<file path="config.mk">
export PLATFORM = asap7
export DESIGN_NAME = intdiv_sd2conv
export DESIGN_NICKNAME = d
export VERILOG_FILES = /design/src/rtl/intdiv_sd2conv.sv
export SDC_FILE = /design/constraint.sdc
export NUM_CORES = 1
export LEC_CHECK = 0
export ABC_AREA = 0
export ABC_CLOCK_PERIOD_IN_PS = 263
export BUFFER_PORTS_ARGS = -buffer_cell BUFx4_ASAP7_75t_R
export CORE_MARGIN = 2
export CORE_UTILIZATION = 40
export CORNER = BC
export DETAILED_ROUTE_END_ITERATION = 7
export PLACE_DENSITY = 0.65
export SLEW_MARGIN = 10
export SYNTH_ARGS = -nofsm -noshare
export SYNTH_HDL_FRONTEND = slang
export SYNTH_SLANG_ARGS = --single-unit
</file>
<file path="constraint.sdc">
# times in ps, capacitances in fF
create_clock -name clk -period 263 [get_ports clk]
set_input_delay 52.6 -clock clk [delete_from_list [all_inputs] [get_ports clk]]
set_output_delay 52.6 -clock clk [all_outputs]
set_load 1 [all_outputs]
</file>
<file path="src/rtl/intdiv_sd2conv.sv">
// SD2 (radix-2 signed-digit) to two's-complement converter, MSD first.
// Uses on-the-fly Q/QM conversion so no carry-propagate adder is needed.
module intdiv_sd2conv #(
  parameter int N = 8
) (
  input  logic         clk,
  input  logic         rst,
  input  logic         start,
  input  logic         in_valid,
  output logic         in_ready,
  input  logic [1:0]   digit,
  output logic [N:0]   result,
  output logic         neg,
  output logic         zero,
  output logic         out_valid,
  input  logic         out_ready
);

  localparam int CW = $clog2(N + 1);

  localparam logic [1:0] S_IDLE = 2'd0;
  localparam logic [1:0] S_CONV = 2'd1;
  localparam logic [1:0] S_DONE = 2'd2;

  localparam logic [N:0]    ONE      = {{N{1'b0}}, 1'b1};
  localparam logic [CW-1:0] CNT_LAST = CW'(N - 1);
  localparam logic [CW-1:0] CNT_ONE  = CW'(1);

  logic [1:0]    state_q, state_d;
  logic [N:0]    q_q, q_d;
  logic [N:0]    qm_q, qm_d;
  logic [CW-1:0] cnt_q, cnt_d;
  logic [N:0]    result_q, result_d;
  logic          neg_q, neg_d;
  logic          zero_q, zero_d;
  logic          out_valid_q, out_valid_d;

  logic          d_pos, d_neg;
  logic [N:0]    q_shift, qm_shift;

  always_comb begin
    state_d     = state_q;
    q_d         = q_q;
    qm_d        = qm_q;
    cnt_d       = cnt_q;
    result_d    = result_q;
    neg_d       = neg_q;
    zero_d      = zero_q;
    out_valid_d = out_valid_q;

    d_pos    = (digit == 2'b10);
    d_neg    = (digit == 2'b01);
    q_shift  = q_q << 1;
    qm_shift = qm_q << 1;

    case (state_q)
      S_IDLE: begin
        if (start) begin
          state_d = S_CONV;
          q_d     = '0;
          qm_d    = '1;
          cnt_d   = '0;
        end
      end

      S_CONV: begin
        if (in_valid) begin
          // QM = Q - 1 is kept as an invariant, so a -1 digit appends to QM
          // instead of borrowing through Q.
          if (d_pos) begin
            q_d  = q_shift | ONE;
            qm_d = q_shift;
          end else if (d_neg) begin
            q_d  = qm_shift | ONE;
            qm_d = qm_shift;
          end else begin
            q_d  = q_shift;
            qm_d = qm_shift | ONE;
          end
          cnt_d = cnt_q + CNT_ONE;
          if (cnt_q == CNT_LAST) begin
            state_d     = S_DONE;
            out_valid_d = 1'b1;
            result_d    = q_d;
            neg_d       = q_d[N];
            zero_d      = (q_d == '0);
          end
        end
      end

      S_DONE: begin
        if (out_ready) begin
          state_d     = S_IDLE;
          out_valid_d = 1'b0;
        end
      end

      default: begin
        state_d     = S_IDLE;
        out_valid_d = 1'b0;
      end
    endcase
  end

  always_ff @(posedge clk) begin
    if (rst) begin
      state_q     <= S_IDLE;
      q_q         <= '0;
      qm_q        <= '0;
      cnt_q       <= '0;
      result_q    <= '0;
      neg_q       <= 1'b0;
      zero_q      <= 1'b0;
      out_valid_q <= 1'b0;
    end else begin
      state_q     <= state_d;
      q_q         <= q_d;
      qm_q        <= qm_d;
      cnt_q       <= cnt_d;
      result_q    <= result_d;
      neg_q       <= neg_d;
      zero_q      <= zero_d;
      out_valid_q <= out_valid_d;
    end
  end

  assign in_ready  = (state_q == S_CONV);
  assign result    = result_q;
  assign neg       = neg_q;
  assign zero      = zero_q;
  assign out_valid = out_valid_q;

endmodule

</file>
### Word-level counts from Yosys, hierarchy flattened

Cells that the tools add are included.

| word-level totals | value |
|---|---|
| register bits | 34 |
| input port bits | 7 |
| output and inout bits | 13 |
| word-level logic and storage cells | 50 |

| cells by class | value |
|---|---|
| $add $sub $neg | 1 |
| eq/ne operators | 9 |
| mux-type cells | 24 |
| bitwise gates (word level) | 1 |
| reductions and logical operators | 7 |

Operators by type and width:

| kind | number |
|---|---|
| 2-to-1 mux 8 bit | 5 |
| 2-to-1 mux 9 bit | 4 |
| one-hot mux 8 bit (2 select lines) | 2 |
| logical NOT 9 bit | 1 |
| 2-to-1 mux 2 bit | 4 |
| 2-to-1 mux 4 bit | 2 |
| one-hot mux 4 bit (2 select lines) | 1 |
| AND reduction 4 bit | 2 |
| != test 2 bit (second input constant) | 3 |
| one-hot mux 2 bit (3 select lines) | 1 |
| AND reduction 3 bit | 2 |
| adder 4 x 1 -> 4 bit (second input constant) | 1 |
| equality test 2 x 1 -> 1 bit (second input constant) | 2 |
| equality test 2 bit (second input constant) | 2 |
| equality test 4 x 3 -> 1 bit (second input constant) | 1 |
| 2-to-1 mux 1 bit | 4 |
| one-hot mux 1 bit (3 select lines) | 1 |
| logical NOT 2 bit | 1 |
| != test 2 x 1 -> 1 bit (second input constant) | 1 |
| nonzero test 2 bit | 1 |
| NOT 1 bit | 1 |

### Longest topological paths before layout

Gate-level depths: netlist of run 1.

| depth | value |
|---|---|
| word-level depth | 7 |
| mapped depth | 6 |
| mapped depth without buffers | 5 |

### Worst setup path after synthesis of run 1

No wires, ideal clock.

| timing | value |
|---|---|
| kind | input to register |
| start point | input port digit[1] |
| end point | register zero_q, in the netlist zero |
| library setup time | 15.1 ps |
| arrival time | 153.9 ps |
| data required time | 247.9 ps |
| slack | 94.0 ps |
| cell stages on the path | 5 |
| path buffers | 2 |
| cells stage by stage | BUFx3 > BUFx4f > NAND2x1 > AND3x1 > AO31x2 |

| between the ends | value |
|---|---|
| word-level cells in the longest chain between the ends | 6 |
| elaborated cells between the ends (all ways) | 7 |
| classes of those cells | 2 x eq/ne; 4 x mux; 1 x reduce/logical |

RTL lines:

| item | line | source |
|---|---|---|
| from (decl) | 11 | `input logic [1:0] digit,` |
| equality test 2 x 1 -> 1 bit | 52 | `d_neg = (digit == 2'b01);` |
| 2-to-1 mux 9 bit | 73 | `end else if (d_neg) begin` |
| 2-to-1 mux 9 bit (*) | 70 | `if (d_pos) begin` |
| 2-to-1 mux 9 bit (*) | 67 | `if (in_valid) begin` |
| 2-to-1 mux 9 bit (*) | 56 | `case (state_q)` |
| logical NOT 9 bit (*) | 86 | `zero_d = (q_d == '0);` |
| to (signal assigned) | 122 | `zero_q <= zero_d;` |
| to (decl) | 35 | `logic zero_q, zero_d;` |

Mark *: on every way between the ends. The rest lies on a longest branch, timed or not. The select of a mux whose other input is x is not followed.
A chain may end at the register's enable or synchronous reset.

### Worst setup path in the final report of run 1

| timing | value |
|---|---|
| start point | register state_q[0] |
| end point | output port in_ready |

| between the ends | value |
|---|---|
| word-level cells in the longest chain between the ends | 1 |

RTL lines:

| item | line | source |
|---|---|---|
| from (decl) | 29 | `logic [1:0] state_q, state_d;` |
| from (signal assigned) | 116 | `state_q <= state_d;` |
| equality test 2 x 1 -> 1 bit | 127 | `assign in_ready = (state_q == S_CONV);` |
| to (decl) | 10 | `output logic in_ready,` |

Every way passes these cells.

==> run summary, run 1 <==
The flow ran to the end, and the final reports show no timing, DRC or antenna violations. Setup repair after global routing left no endpoint under its margin. For the number of violations reported at the end of detailed-routing iteration 0, the log shows 56. Among all flip-flop cells after synthesis, the most frequent one is DFFHQNx1_ASAP7_75t_R. After synthesis the netlist holds a flip-flop and latch count of 33. For the worst-skew pair, the clock arrives at the later sink with an insertion delay of 37 ps.

The number of input and output port buffers inserted is 19, and the maximum buffer depth of the clock tree is 2. Number of cells traversed by the worst hold path: 2. Summing the areas of all xor and xnor instances in the mapped netlist gives 0% of the synthesized area.

For the final routed database, the setup TNS stands at 0 ps. The number of distinct standard cells referenced by the synthesized netlist came out at 32. The synthesized netlist occupies a cell area of 27.21 um^2. The via count of the first global-routing pass was 1,588. Adder-cell share of the synthesized area: 0%. The logs give 0 for the post-CTS setup buffer count and 9.623 um^2 for the sequential standard cell area. The path with the worst hold slack has its endpoint at q_q[7]$_SDFFE_PP0P_. The global-route usage over all layers is 4.010%. The first global-routing pass estimated 791 um of wire. The number of placement rows is 29, and the share of cells above drive strength 1 is 35.81%. After synthesis, the largest family of logic cells by area is compound AO/OA/AOI/OAI gates. VDD sags by at most 2356 uV.

Net count of the mapped netlist: 209. The arrival time of data at the critical path endpoint was 181 ps; the M3 layer wire length in the routed design was 196 um. The tools report the first-pass detailed-route iteration total as 3.

Walking the worst path, the cells encountered are INVx2, NAND2x2, INVx1, BUFx4. The die covers 150.0 um^2. The critical path's largest stage delay was 58 ps; the routed length on M2 was 220 um.

The post-synthesis compound-gate area fraction works out to 36.44%. The tools report the number of top-level design ports as 20. Leaving out fill and tap cells, the most frequent cells in the layout are 33 x DFFHQNx1_ASAP7_75t_R, 20 x AND3x1_ASAP7_75t_R, 20 x OA21x2_ASAP7_75t_R. The run gives 0 as the hold buffer count at CTS. The top cell type by total area after synthesis was DFFHQNx1_ASAP7_75t_R. From bottom edge to top edge, the die measures 12.25 um.

For the cell count after placement, the log shows 266. Summed over all layers, the routed wires come to 478 um. The final layout contains 222 nets. The starting density of the core came out at 42.61%. Area of combinational cells with multiple inputs: 14.86 um^2. The run gives 0 as the final number of max-transition violations. Data on the critical path is required at its endpoint by 210 ps.

In this run the register-to-register setup slack is 80 ps. The HPWL after detailed placement is 350.8 um. Worst-case setup margin in the final layout: 29.12 ps.

After synthesis, the share of flip-flops with an asynchronous set or reset is 0%. STA classifies the critical path startpoint as a flip-flop. Broken down by cell family, the worst path's largest delay share belongs to flip-flops. The number of vias per cell after detailed routing is 6.670. Start-to-end type of the worst setup path: reg2out. The worst register-to-register path has a depth of 3. Hold is met by 39.73 ps. The overall die width is 12.25 um. At the end of the flow the core is filled with cells to 46.91%. Together, buffers and inverters on the worst path number 3. For the sequential share of the synthesized area, the log shows 35.37%. The repair_antennas step left the layout with diodes totalling 0. By area the synthesized netlist is led by DFFHQNx1_ASAP7_75t_R 35%, OA21x2_ASAP7_75t_R 7.5%, AND3x1_ASAP7_75t_R 6.4%. After technology mapping, the gate count stands at 202. The share of the synthesized area in the top cell type was 35.37%.

Clock-pin slew was measured on the worst setup and hold paths at 22 ps. Across the run, the number of max-cap violations was 0. At the pin with the least slew margin, the transition time is 71.19 ps. The final cycle utilization of the critical path was 88.93%; the remaining max-slew budget at the tightest pin was 77.75%. CTS saw 33 sinks. In this run the most critical hold path is launched from rst. The maximum number of pins on one net before global-route repair came out at 27.

After clock tree synthesis, the repair step resized 0 gates. TritonCTS built the clock tree. The root buffer cell chosen for the clock tree is BUFx2_ASAP7_75t_R. In this run the remaining antenna-violating nets after routing total 0. The tools report the H-tree depth as 2. The highest fanout seen on the critical path works out to 13. The synthesized area divided by synthesized cell count works out to 0.1347 um^2. For the final-layout fill cell count, the log shows 297. The most frequent standard cell in the layout excluding fill and tap cells is DFFHQNx1_ASAP7_75t_R.

The final RePlAce weighted congestion came out at 0.5462. Slowest cell on the critical path: DFFHQNx1_ASAP7_75t_R. The total congestion overflow after global routing is 0, and the final critical path time including I/O delays and setup is 233.9 ps.

The floorplan step defined a core boundary enclosing 63.85 um^2. The capturing point of the worst reg2reg path is out_valid$_SDFFE_PP0P_. Excluding fillers, the count of instances in the completed layout stands at 273. Compared with the post-synthesis result, the final layout area differs by 10.08%.

Routed length on M4: 48 um. Summing the areas of all and, or, nand and nor instances in the mapped netlist gives 18.17% of the synthesized area. Static timing analysis puts the maximum clock frequency at 4.276 GHz. The count of endpoints failing setup in the final report was 0.

After detailed routing, the average wire length per cell comes to 1.751 um. The worst hold path belongs to the class in2reg. The tools report the worst-case setup slack after placement as 68.64 ps.

STA classifies the critical path endpoint as an output pin. For the hold violation total from the final report, the log shows 0. The Yosys warning count is 1.

In the routed design, unresolved DRC markers number 0. The total vias in the final route is 1,821. The power per cell area works out to 12,480 mW/mm^2. For the final database, setup skew stands at 2.615 ps.

The startpoint identified for the worst register-to-register timing path is state_q[1]$_SDFFE_PP0P_. Total CTS buffers: 5. Summed over all cells, the static leakage comes to 0.01766 uW.
[kinds of logic (layout without fill, tap and decap cells)]
kind of cell	Yosys count	after routing
flops	33	33
buf+inv	38	51
compound gates	78	78
simple gates	53	53
[worst reg2reg max path: cells and delay by family (launching register included)]
| kind | cells | stage delay (ps) |
|---|---|---|
| and+or+nand+nor | 1 | 34 |
| DFF | 1 | 65 |
| AOI/OAI and AO/OA | 2 | 80 |
[synthesized netlist by cell type (5+ instances only)]
master	number
DFFHQNx1_ASAP7_75t_R	33
AND3x1_ASAP7_75t_R	20
OA21x2_ASAP7_75t_R	20
AO21x1_ASAP7_75t_R	19
INVx1_ASAP7_75t_R	18
AOI21x1_ASAP7_75t_R	11
OR3x1_ASAP7_75t_R	10
OR2x2_ASAP7_75t_R	9
AOI211x1_ASAP7_75t_R	8
AOI221x1_ASAP7_75t_R	8
BUFx2_ASAP7_75t_R	7
OA211x2_ASAP7_75t_R	5
[layout make-up]
class	count	area share, %
Sequential cell	33	32.13
Tap cell	58	5.648
Inverter	22	3.408
Multi-Input combinational cell	131	49.61
Timing Repair Buffer	22	7.352
Clock buffer	7	1.850
[power breakdown]
part           switching, uW  leakage, uW  internal [uW]
combinational           37.0       0.0119           29.5
clock                   62.7     0.000348           39.6
sequential              7.98      0.00539            197
total                    108       0.0177            266
[worst max-delay path by stage]
stage / from / endpoint / slack (ps) / cells after the start
6_report: state_q[0]$_SDFFE_PP0P_ / in_ready / 29 / 4
5_1_grt: state_q[0]$_SDFFE_PP0P_ / in_ready / 21 / 4
4_1_cts: state_q[0]$_SDFFE_PP0P_ / in_ready / 28 / 4
3_5_place_dp: in_valid / out_valid$_SDFFE_PP0P_ / 69 / 5
3_3_place_gp: in_valid / out_valid$_SDFFE_PP0P_ / 70 / 5
2_1_floorplan: digit[1] / zero$_SDFFE_PP0P_ / 94 / 5
[through the flow]
step           power [uW]  cell area [um^2]
3_3_place_gp        279.2             29.39
3_5_place_dp        278.7             29.39
6_report            373.9             29.95
2_1_floorplan       271.9             27.21
4_1_cts             376.2             29.95
5_1_grt             384.2             29.95
[state kept, by name, summed over array words and instances (netlist names)]
register,flops
cnt_q,4
out_valid,1
qm_q,8
result,9
zero,1
q_q,8
state_q,2
[metal layers]
metal	share of wire, %	global-route usage, %	vias to the layer above
M3	41	6.365	92
M1	-	-	746
M6	0	0	0
M7	0	0	-
M5	2.7	1.308	0
M4	10	1.673	13
M2	46	10.35	970
Note: power is estimated with default switching activity, not from simulation.
==> run 2, diff against run 1 <==
--- a/config.mk
+++ b/config.mk
@@ -13,6 +13,7 @@
 export CORNER = BC
 export DETAILED_ROUTE_END_ITERATION = 7
 export PLACE_DENSITY = 0.65
+export REMOVE_ABC_BUFFERS = 1
 export SLEW_MARGIN = 10
 export SYNTH_ARGS = -nofsm -noshare
 export SYNTH_HDL_FRONTEND = slang
==> run 2 against run 1 <==
Routed wire length up 4.0%. Register-to-register slack worse by 16 ps. Clock-buffer cell count unchanged. First-iteration DRC count up 39%. Critical endpoint unchanged. Sequential power about the same. Die area unchanged. Flip-flop and latch count unchanged. Core utilization up 0.11 points. Global-route usage about the same. Sequential share of layout area down 0.078 points. Clock skew up 0.94 ps. Cell count up 0.37%.
==> run summary, run 2 (same netlist as run 1, synthesis figures left out) <==
Remaining max-slew budget at the tightest pin: 79.11% (+1.4 points). The flow ran to the end, and the final reports show no timing, DRC or antenna violations. Worst-case setup slack after placement: 68.79 ps (+0.1510 ps). The routed length on M4 is 39 um (-19%), and the maximum buffer depth of the clock tree is 2 (unchanged). STA classifies the critical path endpoint as an output pin. The share of cells above drive strength 1 works out to 36.11% (+0.30 points). For the cell count after placement, the log shows 266 (unchanged). The count of endpoints failing setup in the final report is 0 (unchanged), and the area of the core is 63.85 um^2 (unchanged). STA classifies the critical path startpoint as a flip-flop. The total negative setup slack is 0 ps (unchanged), and the final instance count without filler cells is 274 (+0.37%). Leaving out fill and tap cells, the most frequent cells in the layout are 33 x DFFHQNx1_ASAP7_75t_R, 20 x AND3x1_ASAP7_75t_R, 20 x OA21x2_ASAP7_75t_R. The global-route usage over all layers was 4.029% (+0.019 points); the number of violations reported at the end of detailed-routing iteration 0 was 78 (+39%). Post-route core utilization: 47.02% (+0.11 points).

The tools report the area of combinational cells with multiple inputs as 14.86 um^2 (unchanged). Setup repair after global routing left no endpoint under its margin. Signal routing reaches up to M5. For the count of unresolved DRC violations after routing, the log shows 0 (unchanged). The tools report the total design power as 379.3 uW (+1.5%). The first-pass GRT wire length is 792 um (+0.13%), and the total CTS buffers is 5 (unchanged).

The run gives 497 um (+4.0%) as the sum of routed wire length over all layers. The buffer cell driving the clock tree root was BUFx2_ASAP7_75t_R. The tools report the M3 layer wire length in the routed design as 221 um (+13%).

The number of placement rows is 29 (unchanged), and the flip-flop count of the largest register, all copies and words added is 9 (unchanged). The overall die width works out to 12.25 um (unchanged). The tools report the H-tree depth as 2 (unchanged).

The logs give 352.3 um (+0.43%) for the placed wire-length estimate after detailed placement and 150.0 um^2 (unchanged) for the die outline area. Clock edge transition at the registers on the reported setup and hold paths: 24 ps (+2 ps). The tools report the data required time at the worst endpoint as 210 ps (about the same).

The first-pass detailed-route iteration total came out at 3 (unchanged). The final clock skew is 3.558 ps (+0.9431 ps), and the via count of the first global-routing pass is 1,679 (+5.7%). The leakage power is 0.01771 uW (+0.28%), and the floorplan die height is 12.25 um (unchanged).

The final layout net count came out at 222 (unchanged). The tools report the number of diodes added for antenna fixing as 0 (unchanged). The logs give 42.61% (unchanged) for the starting density of the core and 220 um (unchanged) for the routed length on M2.

The area overhead of the layout relative to synthesis was 10.34%. The fmax came out at 4.273 GHz (about the same). The power per cell area is 12,640 mW/mm^2 (+1.2%). In this run the worst hold path is classified as in2reg. Total vias in the final route: 1,835 (+0.77%).

The run gives 20 (unchanged) as the number of top-level design ports. The tools report the post-CTS setup buffer count as 0 (unchanged). For the sequential standard cell area, the log shows 9.623 um^2 (unchanged).

The tools report the final RePlAce weighted congestion as 0.5728 (+4.9%). For the maximum ir drop on the vdd rail, the log shows 2906 uV (+23%). The maximum number of pins on one net before global-route repair is 27 (unchanged), and the final cycle utilization of the critical path is 88.98% (about the same). The highest fanout seen on the critical path was 13 (unchanged). The final critical path time including I/O delays and setup was 234.0 ps (+0.1455 ps); the final routed wire length divided by cell count was 1.814 um (+3.6%).

For the total congestion overflow after global routing, the log shows 0 (unchanged). The number of sinks driven by the clock tree was 33 (unchanged). The hold buffer count at CTS is 0 (unchanged), and the post-cts sizing count is 0 (unchanged).

The start-to-end type of the worst setup path is reg2out. The number of routed nets with antenna violations is 0 (unchanged). The arrival time of data at the critical path endpoint is 181 ps (about the same). The number of input and output port buffers inserted came out at 19 (unchanged). The slew at the pin closest to its max-slew limit was 66.86 ps (-4.328 ps); the hold violation total from the final report was 0 (unchanged).

The run gives 28.98 ps (-0.1455 ps) as the worst-case setup margin in the final layout. TritonCTS built the clock tree. The run gives 0 (unchanged) as the max-capacitance violation count. The number of vias per cell after detailed routing was 6.697 (+0.40%). The final number of max-transition violations was 0 (unchanged); the final-layout fill cell count was 313 (+5.4%). For the clock network latency to the later pin of the worst-skew pair, the log shows 38 ps (about the same). Most frequent standard cell in the layout excluding fill and tap cells: DFFHQNx1_ASAP7_75t_R.
## run 2: cell types whose count changed in the layout (fill, tap and decap cells not counted)
| cell | before | now |
|---|---|---|
| INVx3_ASAP7_75t_R | 0 | 1 |
## run 2: critical path, cell delays in order (launching register included)
cell and delay (ps):
DFFHQNx1_ASAP7_75t_R 58, INVx2_ASAP7_75t_R 20, NAND2x2_ASAP7_75t_R 29, INVx1_ASAP7_75t_R 14, BUFx4_ASAP7_75t_R 22
## run 2: final cells by class
| class | instances | area share (%) |
|---|---|---|
| multi-input combinational | 131 | 49.49 |
| sequential | 33 | 32.05 |
| timing repair buffer | 22 | 7.334 |
| tap | 58 | 5.634 |
| inverter | 22 | 3.400 |
| clock buffer | 7 | 1.846 |
| clock inverter | 1 | 0.2428 |
## run 2: per-stage QoR
stage / hold slack [ps] / cell area [um^2]
floorplan: 39.42 / 25.50
global placement: 41.72 / 29.39
detailed placement: 41.47 / 29.39
CTS: 39.98 / 30.02
global route: 39.09 / 30.02
finish: 39.03 / 30.02
## run 2: where the power goes
group	switching (uW)	internal, uW	total [uW]
Clock	66.2	41.6	108
Combinational	37.0	29.6	66.5
Sequential	7.99	197	205
## run 2: layer usage
| metal | GRT usage, % | vias to the layer above |
|---|---|---|
| M7 | 0 | - |
| M6 | 0 | 0 |
| M5 | 1.145 | 0 |
| M4 | 1.593 | 18 |
| M3 | 7.375 | 87 |
| M2 | 9.490 | 983 |
| M1 | - | 747 |
## run 2: path summary, 6_finish.rpt
| kind | from | end | slack (ps) | cells past startpoint |
|---|---|---|---|---|
| setup / recovery | state_q[0]$_SDFFE_PP0P_ | in_ready | 29 | 4 |
| hold reg to reg | qm_q[7]$_SDFFE_PP0P_ | qm_q[7]$_SDFFE_PP0P_ | 43 | 1 |
| setup reg to reg | state_q[1]$_SDFFE_PP0P_ | q_q[5]$_SDFFE_PP0P_ | 63 | 5 |
| hold / removal | rst | q_q[7]$_SDFFE_PP0P_ | 39 | 2 |
